**config.mk**
```make
export PLATFORM = ihp-sg13g2
export DESIGN_NAME = tweak_load_ctrl
export DESIGN_NICKNAME = d
export VERILOG_FILES = /design/src/rtl/tweak_load_ctrl_pkg.sv /design/src/rtl/tweak_load_ctrl_cnt.sv /design/src/rtl/tweak_load_ctrl.sv
export SDC_FILE = /design/constraint.sdc
export NUM_CORES = 1
export LEC_CHECK = 0
export ABC_AREA = 1
export BUFFER_PORTS_ARGS = -buffer_cell sg13g2_buf_2
export CAP_MARGIN = 20
export CORE_AREA = 18 18 81 84
export CTS_CLUSTER_SIZE = 4
export DETAILED_ROUTE_END_ITERATION = 10
export DIE_AREA = 0 0 99 102
export PLACE_DENSITY = 0.57
export SLEW_MARGIN = 10
export SYNTH_ARGS = -nofsm -noshare
export SYNTH_HDL_FRONTEND = slang
export SYNTH_SLANG_ARGS = --single-unit
```
**constraint.sdc**
```tcl
create_clock -name clk -period 1.33 [get_ports clk]
set_clock_uncertainty 0.2 [all_clocks]
set_input_delay 0 -clock clk [delete_from_list [all_inputs] [get_ports clk]]
set_output_delay 0 -clock clk [all_outputs]
set_load 0.1 [all_outputs]
```
**src/rtl/tweak_load_ctrl_pkg.sv**
```systemverilog
// Shared definitions for the tweak buffer load controller: sequencer
// states and the default word/round geometry of SKINNY-128-384+.
package tweak_pkg;

  localparam int TWEAK_WORDS   = 4;
  localparam int SKINNY_ROUNDS = 40;
  localparam int RND_CNT_W     = 6;

  typedef enum logic [2:0] {
    ST_IDLE,
    ST_LOAD,
    ST_RUN,
    ST_CRCT,
    ST_DONE
  } tweak_state_e;

endpackage

```
**src/rtl/tweak_load_ctrl_cnt.sv**
```systemverilog
// Clear/increment counter with a terminal-count flag. Used by the tweak
// load controller for both the word count and the round index.
module tweak_cnt #(
  parameter int W    = 6,
  parameter int TERM = 39
) (
  input  logic         clk,
  input  logic         rst_n,
  input  logic         clr_i,
  input  logic         inc_i,
  output logic [W-1:0] cnt_o,
  output logic         term_o
);

  logic [W-1:0] cnt_q, cnt_d;

  // Clear wins over increment; otherwise hold.
  always_comb begin
    cnt_d = cnt_q;
    if (clr_i) begin
      cnt_d = '0;
    end else if (inc_i) begin
      cnt_d = cnt_q + 1'b1;
    end
  end

  // Count register.
  always_ff @(posedge clk or negedge rst_n) begin
    if (!rst_n) begin
      cnt_q <= '0;
    end else begin
      cnt_q <= cnt_d;
    end
  end

  assign cnt_o  = cnt_q;
  assign term_o = (cnt_q == W'(TERM));

endmodule

```
**src/rtl/tweak_load_ctrl.sv**
```systemverilog
// Sequencer for the 128-bit tweak serial-to-parallel buffer. Shifts in
// WORDS tweak words (wr), reloads from the core every round (en), then
// loads the corrected tweak once (crct) and pulses done.
// Optional macro TWEAK_CTRL_ABORT_EN adds an abort input that returns
// the sequencer to IDLE from any state.
module tweak_load_ctrl
  import tweak_pkg::*;
#(
  parameter int WORDS  = TWEAK_WORDS,
  parameter int ROUNDS = SKINNY_ROUNDS,
  parameter int CNT_W  = RND_CNT_W
) (
  input  logic             clk,
  input  logic             rst_n,
  input  logic             start,
  input  logic             pdi_valid,
  output logic             pdi_ready,
  output logic             wr,
  output logic             en,
  output logic             crct,
  output logic [CNT_W-1:0] rnd_idx,
  output logic             busy,
  output logic             done
`ifdef TWEAK_CTRL_ABORT_EN
  ,
  input  logic             abort
`endif
);

  localparam int WCNT_W = $clog2(WORDS + 1);

  tweak_state_e state_q;
  logic         busy_q, en_q, crct_q, done_q;
  logic         abort_w;
  logic         accept;
  logic         wterm, rterm;
  logic         wcnt_clr, rcnt_clr, rcnt_inc;
  logic [WCNT_W-1:0] wcnt_unused;

`ifdef TWEAK_CTRL_ABORT_EN
  assign abort_w = abort;
`else
  assign abort_w = 1'b0;
`endif

  // Handshake is only open in LOAD; abort closes it in the same cycle.
  assign pdi_ready = (state_q == ST_LOAD) && !abort_w;
  assign accept    = pdi_ready && pdi_valid;
  assign wr        = accept;

  // Word count lives only across LOAD; it is held at zero elsewhere.
  assign wcnt_clr = (state_q == ST_IDLE) || abort_w || (accept && wterm);

  tweak_cnt #(
    .W    (WCNT_W),
    .TERM (WORDS - 1)
  ) u_word_cnt (
    .clk    (clk),
    .rst_n  (rst_n),
    .clr_i  (wcnt_clr),
    .inc_i  (accept),
    .cnt_o  (wcnt_unused),
    .term_o (wterm)
  );

  // Round index is zero until RUN, saturates at ROUNDS-1 through CRCT and
  // DONE, and is cleared again on the way back to IDLE.
  assign rcnt_clr = (state_q == ST_IDLE) || (state_q == ST_LOAD) ||
                    (state_q == ST_DONE) || abort_w;
  assign rcnt_inc = (state_q == ST_RUN) && !rterm;

  tweak_cnt #(
    .W    (CNT_W),
    .TERM (ROUNDS - 1)
  ) u_rnd_cnt (
    .clk    (clk),
    .rst_n  (rst_n),
    .clr_i  (rcnt_clr),
    .inc_i  (rcnt_inc),
    .cnt_o  (rnd_idx),
    .term_o (rterm)
  );

  // Sequencer FSM; the Moore outputs are registered with the state.
  always_ff @(posedge clk or negedge rst_n) begin
    if (!rst_n) begin
      state_q <= ST_IDLE;
      busy_q  <= 1'b0;
      en_q    <= 1'b0;
      crct_q  <= 1'b0;
      done_q  <= 1'b0;
    end else begin
      en_q   <= 1'b0;
      crct_q <= 1'b0;
      done_q <= 1'b0;
      if (abort_w) begin
        state_q <= ST_IDLE;
        busy_q  <= 1'b0;
      end else begin
        case (state_q)
          ST_IDLE: begin
            if (start) begin
              state_q <= ST_LOAD;
              busy_q  <= 1'b1;
            end
          end
          ST_LOAD: begin
            if (accept && wterm) begin
              state_q <= ST_RUN;
              en_q    <= 1'b1;
            end
          end
          ST_RUN: begin
            if (rterm) begin
              state_q <= ST_CRCT;
              crct_q  <= 1'b1;
            end else begin
              en_q <= 1'b1;
            end
          end
          ST_CRCT: begin
            state_q <= ST_DONE;
            done_q  <= 1'b1;
          end
          ST_DONE: begin
            state_q <= ST_IDLE;
            busy_q  <= 1'b0;
          end
          default: begin
            state_q <= ST_IDLE;
            busy_q  <= 1'b0;
          end
        endcase
      end
    end
  end

  // Abort masks the buffer strobes in the cycle it is raised.
  assign en   = en_q && !abort_w;
  assign crct = crct_q && !abort_w;
  assign done = done_q;
  assign busy = busy_q;

endmodule

```
==> Implementation_results.wiki, run 1 <==
{| class="wikitable"
! Metric !! Value
|-
| Number of tap instances || 0
|-
| Area share of the leading cell type in the synthesized netlist || 55.53%
|-
| Filler-free cell count of the finished design || 114
|-
| RePlAce Congestion || 0.4552
|-
| Cell area after technology mapping || 0.001412 mm2
|-
| Number of vias per cell || 5.404
|-
| Chip Height || 102 um
|-
| Net count after synthesis || 91
|-
| Total length of routed wires || 2326 um
|-
| Signal arrival time at the worst endpoint || 1.00 ns
|-
| Synth warnings || 1
|-
| Post-synthesis sequential element count || 16
|-
| Setup slack of the worst register-to-register path || 0.21 ns
|-
| Peak clock frequency supported by timing || 835.1 MHz
|-
| Commonest non-fill, non-tap cell in the layout || buf_2
|-
| Count of routing violations after the opening detailed-route iteration || 49
|-
| Vias in the first global route || 653
|-
| Initial antenna violation count || 0
|-
| Leading cell types in the layout, fill and taps excluded || buf_2 (20), inv_1 (11), dfrbpq_1 (10), nor2_1 (9)
|-
| RSZ-0062 raised after global routing || no
|-
| # DRC || 0
|-
| Filler instances || 272
|-
| Pin slew with the least headroom to its limit || 0.2764 ns
|-
| Hold path start || u_word_cnt.cnt_o[2]$_DFFE_PN0P_
|-
| Largest cells by area after synthesis || dfrbpq_1 (56%), nand2_2 (5.4%), inv_1 (4.6%)
|-
| Critical path start-end classification || reg2out
|-
| Via count || 616
|-
| Mapped Cells || 87
|-
| Hold WC Path Type || reg2reg
|-
| Number of instances in the placed design || 104
|-
| Worst Hold Path EP || u_word_cnt.cnt_o[2]$_DFFE_PN0P_
|-
| Worst reg-to-reg path cell count || 6
|-
| Global-route usage over all layers || 3.817%
|-
| Static Leak || 148.0 nW
|-
| Port Buffers || 15
|-
| Startpoint of the worst register-to-register path || state_q[0]$_DFFE_PN0P_
|-
| Pins over their fanout limit || 0
|-
| Longest individual stage delay on the worst path || 0.22 ns
|-
| Clock-pin slew on the worst setup and hold paths || 0.05 ns
|-
| Clock insertion delay at the later pin of the skew report || 0.18 ns
|-
| Post-synthesis cell type count || 19
|-
| Highest ir drop seen on vdd || 9.352 mV
|-
| Largest net degree at the start of global routing || 9
|-
| Total core area || 0.004010 mm2
|-
| Clock root cell || buf_2
|-
| Cell seen most often among critical-path stages || inv_8
|-
| Run status || complete, no violations
|-
| Number of sinks on the clock net || 16
|-
| First-pass detailed-route iteration total || 3
|-
| Detail Route Antenna Nets || 0
|-
| Die footprint || 0.01010 mm2
|-
| Sum of buffers and inverters on the critical path || 3
|-
| Area leader, netlist || dfrbpq_1
|-
| Post-detailed-placement half-perimeter wirelength || 1747 um
|-
| Placement-stage worst setup slack || 0.2088 ns
|-
| Maximum capacitance violations || 0
|-
| Slowest cell on the critical path || dfrbpq_2
|-
| Level count of the clock H-tree || 2
|-
| Fraction of final layout cells sized beyond drive strength 1 || 40.35%
|-
| Area after detailed placement || 0.001586 mm2
|-
| CTS tree || built
|-
| Sequential area share after synthesis || 55.53%
|-
| Drt wl/cell || 20.40 um
|-
| Period utilization || 90.03%
|-
| Finish-stage setup viols || 0
|-
| Setup crit start kind || flop
|-
| Number of clock buffers inserted by TritonCTS || 5
|-
| Die width || 99 um
|-
| Critical-path cell list || inv_8 > nor3_2 > nand2_2 > inv_8 > buf_2
|-
| Row Count || 17
|-
| Utilization after layout || 42.26%
|-
| Crit path time final || 1.197 ns
|-
| Crit path capture type || primary output
|-
| Data required time of the critical path || 1.13 ns
|-
| Maximum clock path buffer count || 2
|-
| Slew HR || 88.98%
|-
| Final Instance Area || 0.001695 mm2
|-
| Avg Inst Size Synth || 16.23 um2
|-
| Minimum setup slack in the final design || 0.1326 ns
|-
| Max FO, Critical Path || 7
|-
| Global-route wire length before repair || 3931 um
|-
| Final count of hold timing violations || 0
|-
| Power density over the cells || 1053 mW/mm2
|-
| GRT Residual Overflow || 0
|-
| Top delay family on crit path || simple AND/OR/NAND/NOR gates
|-
| Max-slew violations || 0
|-
| Layout area overhead || 20.05%
|-
| Worst Hold Depth || 2
|-
| Number of setup buffers added after CTS || 0
|-
| IO Count || 16
|-
| Worst R2R End || u_word_cnt.cnt_o[1]$_DFFE_PN0P_
|-
| Number of antenna repair diodes || 0
|-
| Final net count || 118
|-
| Starting density of the core || 35.20%
|}
## per-stage QoR
| stage | TNS, ns | power [mW] | hold WS [ns] |
|---|---|---|---|
| after global placement | 0 | 1.587 | -0.02485 |
| after detailed placement | 0 | 1.592 | -0.02403 |
| after CTS | 0 | 1.802 | 0.09348 |
| after floorplan | -1.063 | 1.455 | -0.1030 |
| final | 0 | 1.785 | 0.09629 |
| after global routing | 0 | 1.886 | 0.1006 |
## cell families after synthesis
family | share of synthesized area (%)
buffers and inverters | 7.969
AND/OR/NAND/NOR | 30.08
flip-flops | 55.53
AO/OA/AOI/OAI | 6.427
## what timing repair did
item                                   in CTS  in global routing
endpoints found under the hold margin       7                  0
hold buffers                                3                  0
resized for setup                           0                  0
## cell type report
type | count | area [um2] | area share, %
Timing Repair Buffer | 20 | 199.6 | 11.78
Clock buffer | 7 | 59.88 | 3.533
Sequential cell | 16 | 794.7 | 46.90
Multi-Input combinational cell | 55 | 515.3 | 30.41
Inverter | 16 | 125.2 | 7.388
## where the power goes
group	switching, mW	total, mW	internal, mW
Clock	0.111	0.202	0.0912
Combinational	0.519	0.697	0.178
Sequential	0.0594	0.886	0.827
## tightest hold or removal path: stages, from the launching register on
cell and delay [ns]:
dfrbpq_1 0.18, inv_1 0.05, nor3_1 0.04
## routing by layer
metal	share of wire (%)	wire length [um]	vias up	track usage [%]
Metal1	-	-	345	-
Metal2	55	1281	269	9.732
Metal3	45	1042	2	5.909
Metal4	0.086	2	0	0
Metal5	0	0	-	0
## worst max path at each step
stage	start	endpoint	slack (ns)	depth (start not counted)
2_1_floorplan	state_q[0]$_DFFE_PN0P_	u_word_cnt.cnt_o[1]$_DFFE_PN0P_	-0.27	6
3_3_place_gp	state_q[0]$_DFFE_PN0P_	u_word_cnt.cnt_o[1]$_DFFE_PN0P_	0.22	6
3_5_place_dp	state_q[0]$_DFFE_PN0P_	u_word_cnt.cnt_o[1]$_DFFE_PN0P_	0.21	6
4_1_cts	state_q[0]$_DFFE_PN0P_	wr	0.10	5
5_1_grt	state_q[0]$_DFFE_PN0P_	wr	0.04	5
6_report	state_q[0]$_DFFE_PN0P_	wr	0.13	5
## sequential cells by signal (all words and copies together), names as in the netlist
signal,count
crct_q,1
busy,1
state_q,3
u_word_cnt.cnt_o,3
done,1
en_q,1
u_rnd_cnt.cnt_o,6
## cell usage after synthesis (all sizes together)
cell type and count:
nor3 8, nand4 1, nor2b 5, nand3 5, and2 1, a21oi 4
nand2 12, dfrbpq 16, nand2b 1, o21ai 6, inv 16, nor2 12
No activity file was read; power rests on OpenSTA's default activity.
==> run 2, diff against run 1 <==
Settings changed: CELL_PAD_IN_SITES_DETAIL_PLACEMENT from default to 1, CELL_PAD_IN_SITES_GLOBAL_PLACEMENT from default to 1, CTS_CLUSTER_DIAMETER from default to 120, PLACE_DENSITY 0.57 to 0.69.
==> Implementation_results.wiki, run 2 (same netlist as run 1, synthesis figures left out) <==
{| class="wikitable"
! Metric !! Value
|-
| Detail Route Antenna Nets || 0 (unchanged)
|-
| Pins over their fanout limit || 0 (unchanged)
|-
| Number of tap instances || 0 (unchanged)
|-
| Post-detailed-placement half-perimeter wirelength || 1896 um (+8.5%)
|-
| Worst reg-to-reg path cell count || 6 (unchanged)
|-
| Row Count || 17 (unchanged)
|-
| Number of vias per cell || 5.412 (+0.16%)
|-
| Global-route usage over all layers || 4.036% (+0.22 points)
|-
| CTS tree || built
|-
| Top delay family on crit path || simple AND/OR/NAND/NOR gates
|-
| Data required time of the critical path || 1.13 ns (about the same)
|-
| Final count of hold timing violations || 0 (unchanged)
|-
| RePlAce Congestion || 0.4724 (+3.8%)
|-
| Drt wl/cell || 21.55 um (+5.6%)
|-
| Die width || 99 um (unchanged)
|-
| First-pass detailed-route iteration total || 4 (+1)
|-
| Fraction of final layout cells sized beyond drive strength 1 || 40.35% (unchanged)
|-
| Flip-flop count of the largest register after layout || 6 (unchanged)
|-
| Via count || 617 (+0.16%)
|-
| Hold WC Path Type || in2async
|-
| Max FO, Critical Path || 7 (unchanged)
|-
| Minimum setup slack in the final design || 0.09904 ns (-0.03352 ns)
|-
| Pin slew with the least headroom to its limit || 0.3129 ns (+0.03655 ns)
|-
| Largest net degree at the start of global routing || 9 (unchanged)
|-
| Port Buffers || 15 (unchanged)
|-
| Signal arrival time at the worst endpoint || 1.03 ns (+0.03 ns)
|-
| GRT Residual Overflow || 0 (unchanged)
|-
| Slowest cell on the critical path || dfrbpq_2
|-
| Period utilization || 92.55% (+2.5 points)
|-
| Post-cts repair resize count || 0 (unchanged)
|-
| Maximum clock path buffer count || 2 (unchanged)
|-
| IO Count || 16 (unchanged)
|-
| Crit path time final || 1.231 ns (+0.03352 ns)
|-
| Commonest non-fill, non-tap cell in the layout || buf_2
|-
| Total length of routed wires || 2457 um (+5.6%)
|-
| Chip Height || 102 um (unchanged)
|-
| Area after detailed placement || 0.001586 mm2 (unchanged)
|-
| Initial antenna violation count || 0 (unchanged)
|-
| Sum of internal, switching and leakage power || 1.801 mW (+0.88%)
|-
| Max-slew violations || 0 (unchanged)
|-
| Number of sinks on the clock net || 16 (unchanged)
|-
| Count of routing violations after the opening detailed-route iteration || 22 (-55%)
|-
| Maximum capacitance violations || 0 (unchanged)
|-
| Slew HR || 87.52% (-1.5 points)
|-
| Power density over the cells || 1068 mW/mm2 (+1.4%)
|-
| Clock-pin slew on the worst setup and hold paths || 0.06 ns (about the same)
|-
| Sum of buffers and inverters on the critical path || 3 (unchanged)
|-
| # DRC || 0 (unchanged)
|-
| Number of clock buffers inserted by TritonCTS || 5 (unchanged)
|-
| Die footprint || 0.01010 mm2 (unchanged)
|-
| Finish-stage setup viols || 0 (unchanged)
|-
| Total core area || 0.004010 mm2 (unchanged)
|-
| Worst setup path start || state_q[0]$_DFFE_PN0P_
|-
| Clock root cell || buf_2
|-
| Starting density of the core || 35.20% (unchanged)
|-
| Vias in the first global route || 704 (+7.8%)
|-
| Layout area overhead || 19.41%
|-
| Global-route wire length before repair || 4147 um (+5.5%)
|-
| Highest ir drop seen on vdd || 3.960 mV (-58%)
|-
| Final Instance Area || 0.001686 mm2 (-0.54%)
|-
| Final net count || 117 (-0.85%)
|-
| Setup crit end || wr
|-
| Aggregate negative setup slack || 0 ns (unchanged)
|-
| Critical-path cell list || inv_8 > nor3_2 > nand2_2 > inv_8 > buf_2
|-
| Startpoint of the worst register-to-register path || state_q[0]$_DFFE_PN0P_
|-
| Setup slack of the worst register-to-register path || 0.17 ns (-0.04 ns)
|-
| Critical path start-end classification || reg2out
|-
| Longest individual stage delay on the worst path || 0.22 ns (about the same)
|-
| Leading cell types in the layout, fill and taps excluded || buf_2 (20), inv_1 (11), dfrbpq_1 (10), nor2_1 (9)
|-
| Placement-stage worst setup slack || 0.2077 ns (-0.001147 ns)
|-
| Clock insertion delay at the later pin of the skew report || 0.19 ns (about the same)
|-
| Worst R2R End || u_word_cnt.cnt_o[1]$_DFFE_PN0P_
|-
| RSZ-0062 raised after global routing || no
|-
| Peak clock frequency supported by timing || 812.4 MHz (-2.7%)
|-
| Static Leak || 142.1 nW (-3.9%)
|-
| Number of antenna repair diodes || 0 (unchanged)
|-
| Cell seen most often among critical-path stages || inv_8
|-
| Crit path capture type || primary output
|-
| Level count of the clock H-tree || 2 (unchanged)
|-
| Run status || complete, no violations
|-
| Stages on worst setup path || 5 (unchanged)
|-
| Setup crit start kind || flop
|}
run 2: worst min path at each step:
stage                     start                             end  slack (ns)  depth (start not counted)
after floorplan           rst_n                busy$_DFFE_PN0P_       -0.10                          0
after global placement    start                busy$_DFFE_PN0P_      -0.008                          3
after global routing      rst_n  u_rnd_cnt.cnt_o[4]$_DFFE_PN0P_        0.02                          2
after CTS                 rst_n  u_rnd_cnt.cnt_o[3]$_DFFE_PN0P_        0.02                          2
after detailed placement  start                busy$_DFFE_PN0P_      -0.004                          3
final                     rst_n  u_rnd_cnt.cnt_o[3]$_DFFE_PN0P_        0.02                          2
run 2: per-stage QoR:
stage | hold slack, ns | cells | utilization, %
after global routing | 0.02297 | 114 | 42.04
after global placement | -0.007975 | 104 | 39.55
after CTS | 0.01838 | 114 | 42.04
after floorplan | -0.1030 | 87 | -
final | 0.01986 | 114 | 42.04
after detailed placement | -0.003593 | 104 | 39.55
run 2: routing by layer:
layer | wire (um) | part of all wire (%) | global-route usage, % | vias up
Metal3 | 1070 | 44 | 6.280 | 2
Metal5 | 0 | 0 | 0 | -
Metal1 | - | - | - | 340
Metal2 | 1357 | 55 | 10.25 | 275
Metal4 | 29 | 1.2 | 0 | 0
run 2: layout make-up:
cell class | instances | area [um2]
inverters | 16 | 125.2
flip-flops and latches | 16 | 794.7
multi-input cells | 55 | 515.3
repair buffers | 19 | 183.3
clock buffers | 8 | 67.13
fillers | 291 | 2324
run 2: where the power goes:
part	total (mW)	internal [mW]	switching, mW
combinational	0.700	0.177	0.524
clock	0.215	0.0995	0.115
sequential	0.885	0.826	0.0588
total	1.80	1.10	0.698
run 2: what timing repair did:
action / in CTS / in global routing
setup buffers: 0 / 0
endpoints found under the hold margin: 6 / 0
hold buffers: 2 / 0
==> run 3, diff against run 2 <==
Settings changed: CTS_BUF_LIST from default to sg13g2_buf_2 sg13g2_buf_4 sg13g2_buf_8, GPL_ROUTABILITY_DRIVEN from default to 1, PLACE_DENSITY 0.69 to 0.67.
==> Implementation_results.wiki, run 3 (same netlist as run 1, synthesis figures left out) <==
{| class="wikitable"
! Metric !! Value
|-
| Number of setup buffers added after CTS || 0 (unchanged)
|-
| Level count of the clock H-tree || 2 (unchanged)
|-
| Largest net degree at the start of global routing || 9 (unchanged)
|-
| Number of sinks on the clock net || 16 (unchanged)
|-
| Wire length on Metal2 || 1293 um (-4.7%)
|-
| Number of clock buffers inserted by TritonCTS || 5 (unchanged)
|-
| Hold WC Path Type || reg2reg
|-
| Final net count || 118 (+0.85%)
|-
| Drt wl/cell || 21.41 um (-0.68%)
|-
| Fraction of final layout cells sized beyond drive strength 1 || 41.59% (+1.2 points)
|-
| Row Count || 17 (unchanged)
|-
| Detailed-routed wire length on Metal4 || 22 um (-24%)
|-
| RSZ-0062 raised after global routing || no
|-
| Number of antenna repair diodes || 0 (unchanged)
|-
| GRT Residual Overflow || 0 (unchanged)
|-
| GRT Metal3 Usage || 6.503% (+0.22 points)
|-
| Crit path capture type || primary output
|-
| Max-slew violations || 0 (unchanged)
|-
| Detail Route Antenna Nets || 0 (unchanged)
|-
| Total length of routed wires || 2419 um (-1.5%)
|-
| Die width || 99 um (unchanged)
|-
| First-pass detailed-route iteration total || 4 (unchanged)
|-
| Crit path time final || 1.198 ns (-0.03249 ns)
|-
| Post-cts repair resize count || 0 (unchanged)
|-
| Setup slack of the worst register-to-register path || 0.19 ns (+0.02 ns)
|-
| Via count || 612 (-0.81%)
|-
| Metal4 routing resource usage after global routing || 0% (unchanged)
|-
| Clock insertion delay at the later pin of the skew report || 0.18 ns (about the same)
|-
| Critical path start-end classification || reg2out
|-
| Leading cell types in the layout, fill and taps excluded || buf_2 (21), inv_1 (11), dfrbpq_1 (10), nor2_1 (9)
|-
| Flip-flop count of the largest register after layout || 6 (unchanged)
|-
| Post-detailed-placement half-perimeter wirelength || 1929 um (+1.8%)
|-
| Maximum capacitance violations || 0 (unchanged)
|-
| Pin slew with the least headroom to its limit || 0.2798 ns (-0.03319 ns)
|-
| CTS tree || built
|-
| Global-route wire length before repair || 4147 um (unchanged)
|-
| Count of routing violations after the opening detailed-route iteration || 37 (+68%)
|-
| Minimum setup slack in the final design || 0.1315 ns (+0.03249 ns)
|-
| Worst Hold Slack || 0.08228 ns (+0.06242 ns)
|-
| Port Buffers || 15 (unchanged)
|-
| Placement-stage worst setup slack || 0.1996 ns (-0.008055 ns)
|-
| Filler instances || 282 (-3.1%)
|-
| Utilization after layout || 42.13% (+0.090 points)
|-
| Initial antenna violation count || 0 (unchanged)
|-
| Filler-free cell count of the finished design || 113 (-0.88%)
|-
| Metal2 layer usage reported by global route || 9.262% (-0.99 points)
|-
| Data required time of the critical path || 1.13 ns (about the same)
|-
| Seq. cell area || 794.7 um2 (unchanged)
|-
| Area of combinational cells with multiple inputs || 515.3 um2 (unchanged)
|-
| Setup crit start kind || flop
|-
| Power density over the cells || 1056 mW/mm2 (-1.1%)
|-
| Highest ir drop seen on vdd || 3.750 mV (-5.3%)
|-
| Max FO, Critical Path || 7 (unchanged)
|-
| Clock-pin slew on the worst setup and hold paths || 0.05 ns (about the same)
|-
| Total core area || 0.004010 mm2 (unchanged)
|-
| Starting density of the core || 35.20% (unchanged)
|-
| Slew HR || 88.84% (+1.3 points)
|-
| Finish-stage setup viols || 0 (unchanged)
|-
| Chip Height || 102 um (unchanged)
|-
| # DRC || 0 (unchanged)
|-
| Layout area overhead || 19.67%
|-
| Run status || complete, no violations
|-
| Maximum clock path buffer count || 2 (unchanged)
|-
| Aggregate negative setup slack || 0 ns (unchanged)
|-
| Static Leak || 144.0 nW (+1.3%)
|-
| Period utilization || 90.11% (-2.4 points)
|-
| Number of instances in the placed design || 104 (unchanged)
|-
| Routed Metal3 length || 1102 um (+3.0%)
|-
| Clock root cell || buf_2
|-
| Layer with the highest usage after global routing || Metal2
|-
| Final count of hold timing violations || 0 (unchanged)
|-
| Number of tap instances || 0 (unchanged)
|-
| Global-route usage over all layers || 3.880% (-0.16 points)
|-
| Pins over their fanout limit || 0 (unchanged)
|-
| Commonest non-fill, non-tap cell in the layout || buf_2
|-
| IO Count || 16 (unchanged)
|-
| RePlAce Congestion || 0.4675 (-1.0%)
|-
| Vias in the first global route || 693 (-1.6%)
|-
| Signal arrival time at the worst endpoint || 1.00 ns (-0.03 ns)
|-
| Die footprint || 0.01010 mm2 (unchanged)
|-
| Number of vias per cell || 5.416 (about the same)
|-
| Peak clock frequency supported by timing || 834.4 MHz (+2.7%)
|}
run 3: cell types whose count changed in the layout (fill, tap and decap cells not counted):
cell / previous run / this run
buf_2: 20 / 21
dlygate4sd3_1: 2 / 3
buf_1: 5 / 2
run 3: timing repair:
item                       in CTS  in global routing
hold endpoints to repair        9                  0
hold buffers                    3                  0
setup endpoints to repair       0                  0
run 3: final cells by class:
cell class                 instances  area share [%]
timing repair buffer              20           11.82
sequential                        16           47.05
clock buffer                       6           3.222
multi-input combinational         55           30.50
inverter                          16           7.411
run 3: worst max-delay path, cell delays in order (launching register included):
cell	delay (ns)
dfrbpq_2	0.22
inv_8	0.04
nor3_2	0.16
nand2_2	0.17
inv_8	0.04
buf_2	0.21
run 3: power by group:
part | internal (mW) | total (mW) | switching [mW]
registers | 0.827 | 0.886 | 0.0590
clock network | 0.0886 | 0.192 | 0.103
logic | 0.178 | 0.706 | 0.528
run 3: final timing paths:
kind | start | end | cells past startpoint
min in group asynchronous | rst_n | u_rnd_cnt.cnt_o[2]$_DFFE_PN0P_ | 2
worst min-delay path | u_word_cnt.cnt_o[2]$_DFFE_PN0P_ | u_word_cnt.cnt_o[2]$_DFFE_PN0P_ | 2
max in group asynchronous | rst_n | u_word_cnt.cnt_o[1]$_DFFE_PN0P_ | 3
worst max-delay path | state_q[0]$_DFFE_PN0P_ | wr | 5
worst min register to register | u_word_cnt.cnt_o[2]$_DFFE_PN0P_ | u_word_cnt.cnt_o[2]$_DFFE_PN0P_ | 2
worst max register to register | state_q[0]$_DFFE_PN0P_ | u_word_cnt.cnt_o[1]$_DFFE_PN0P_ | 6
run 3: routing by layer:
metal	share of wire (%)	vias up
Metal5	0	-
Metal4	0.91	0
Metal3	46	5
Metal2	53	264
Metal1	-	343
run 3: metrics by stage:
stage | instance area [um2] | total power, mW
floorplan | 1435 | 1.455
global placement | 1586 | 1.594
detailed placement | 1586 | 1.607
CTS | 1689 | 1.806
global route | 1689 | 1.891
finish | 1689 | 1.784
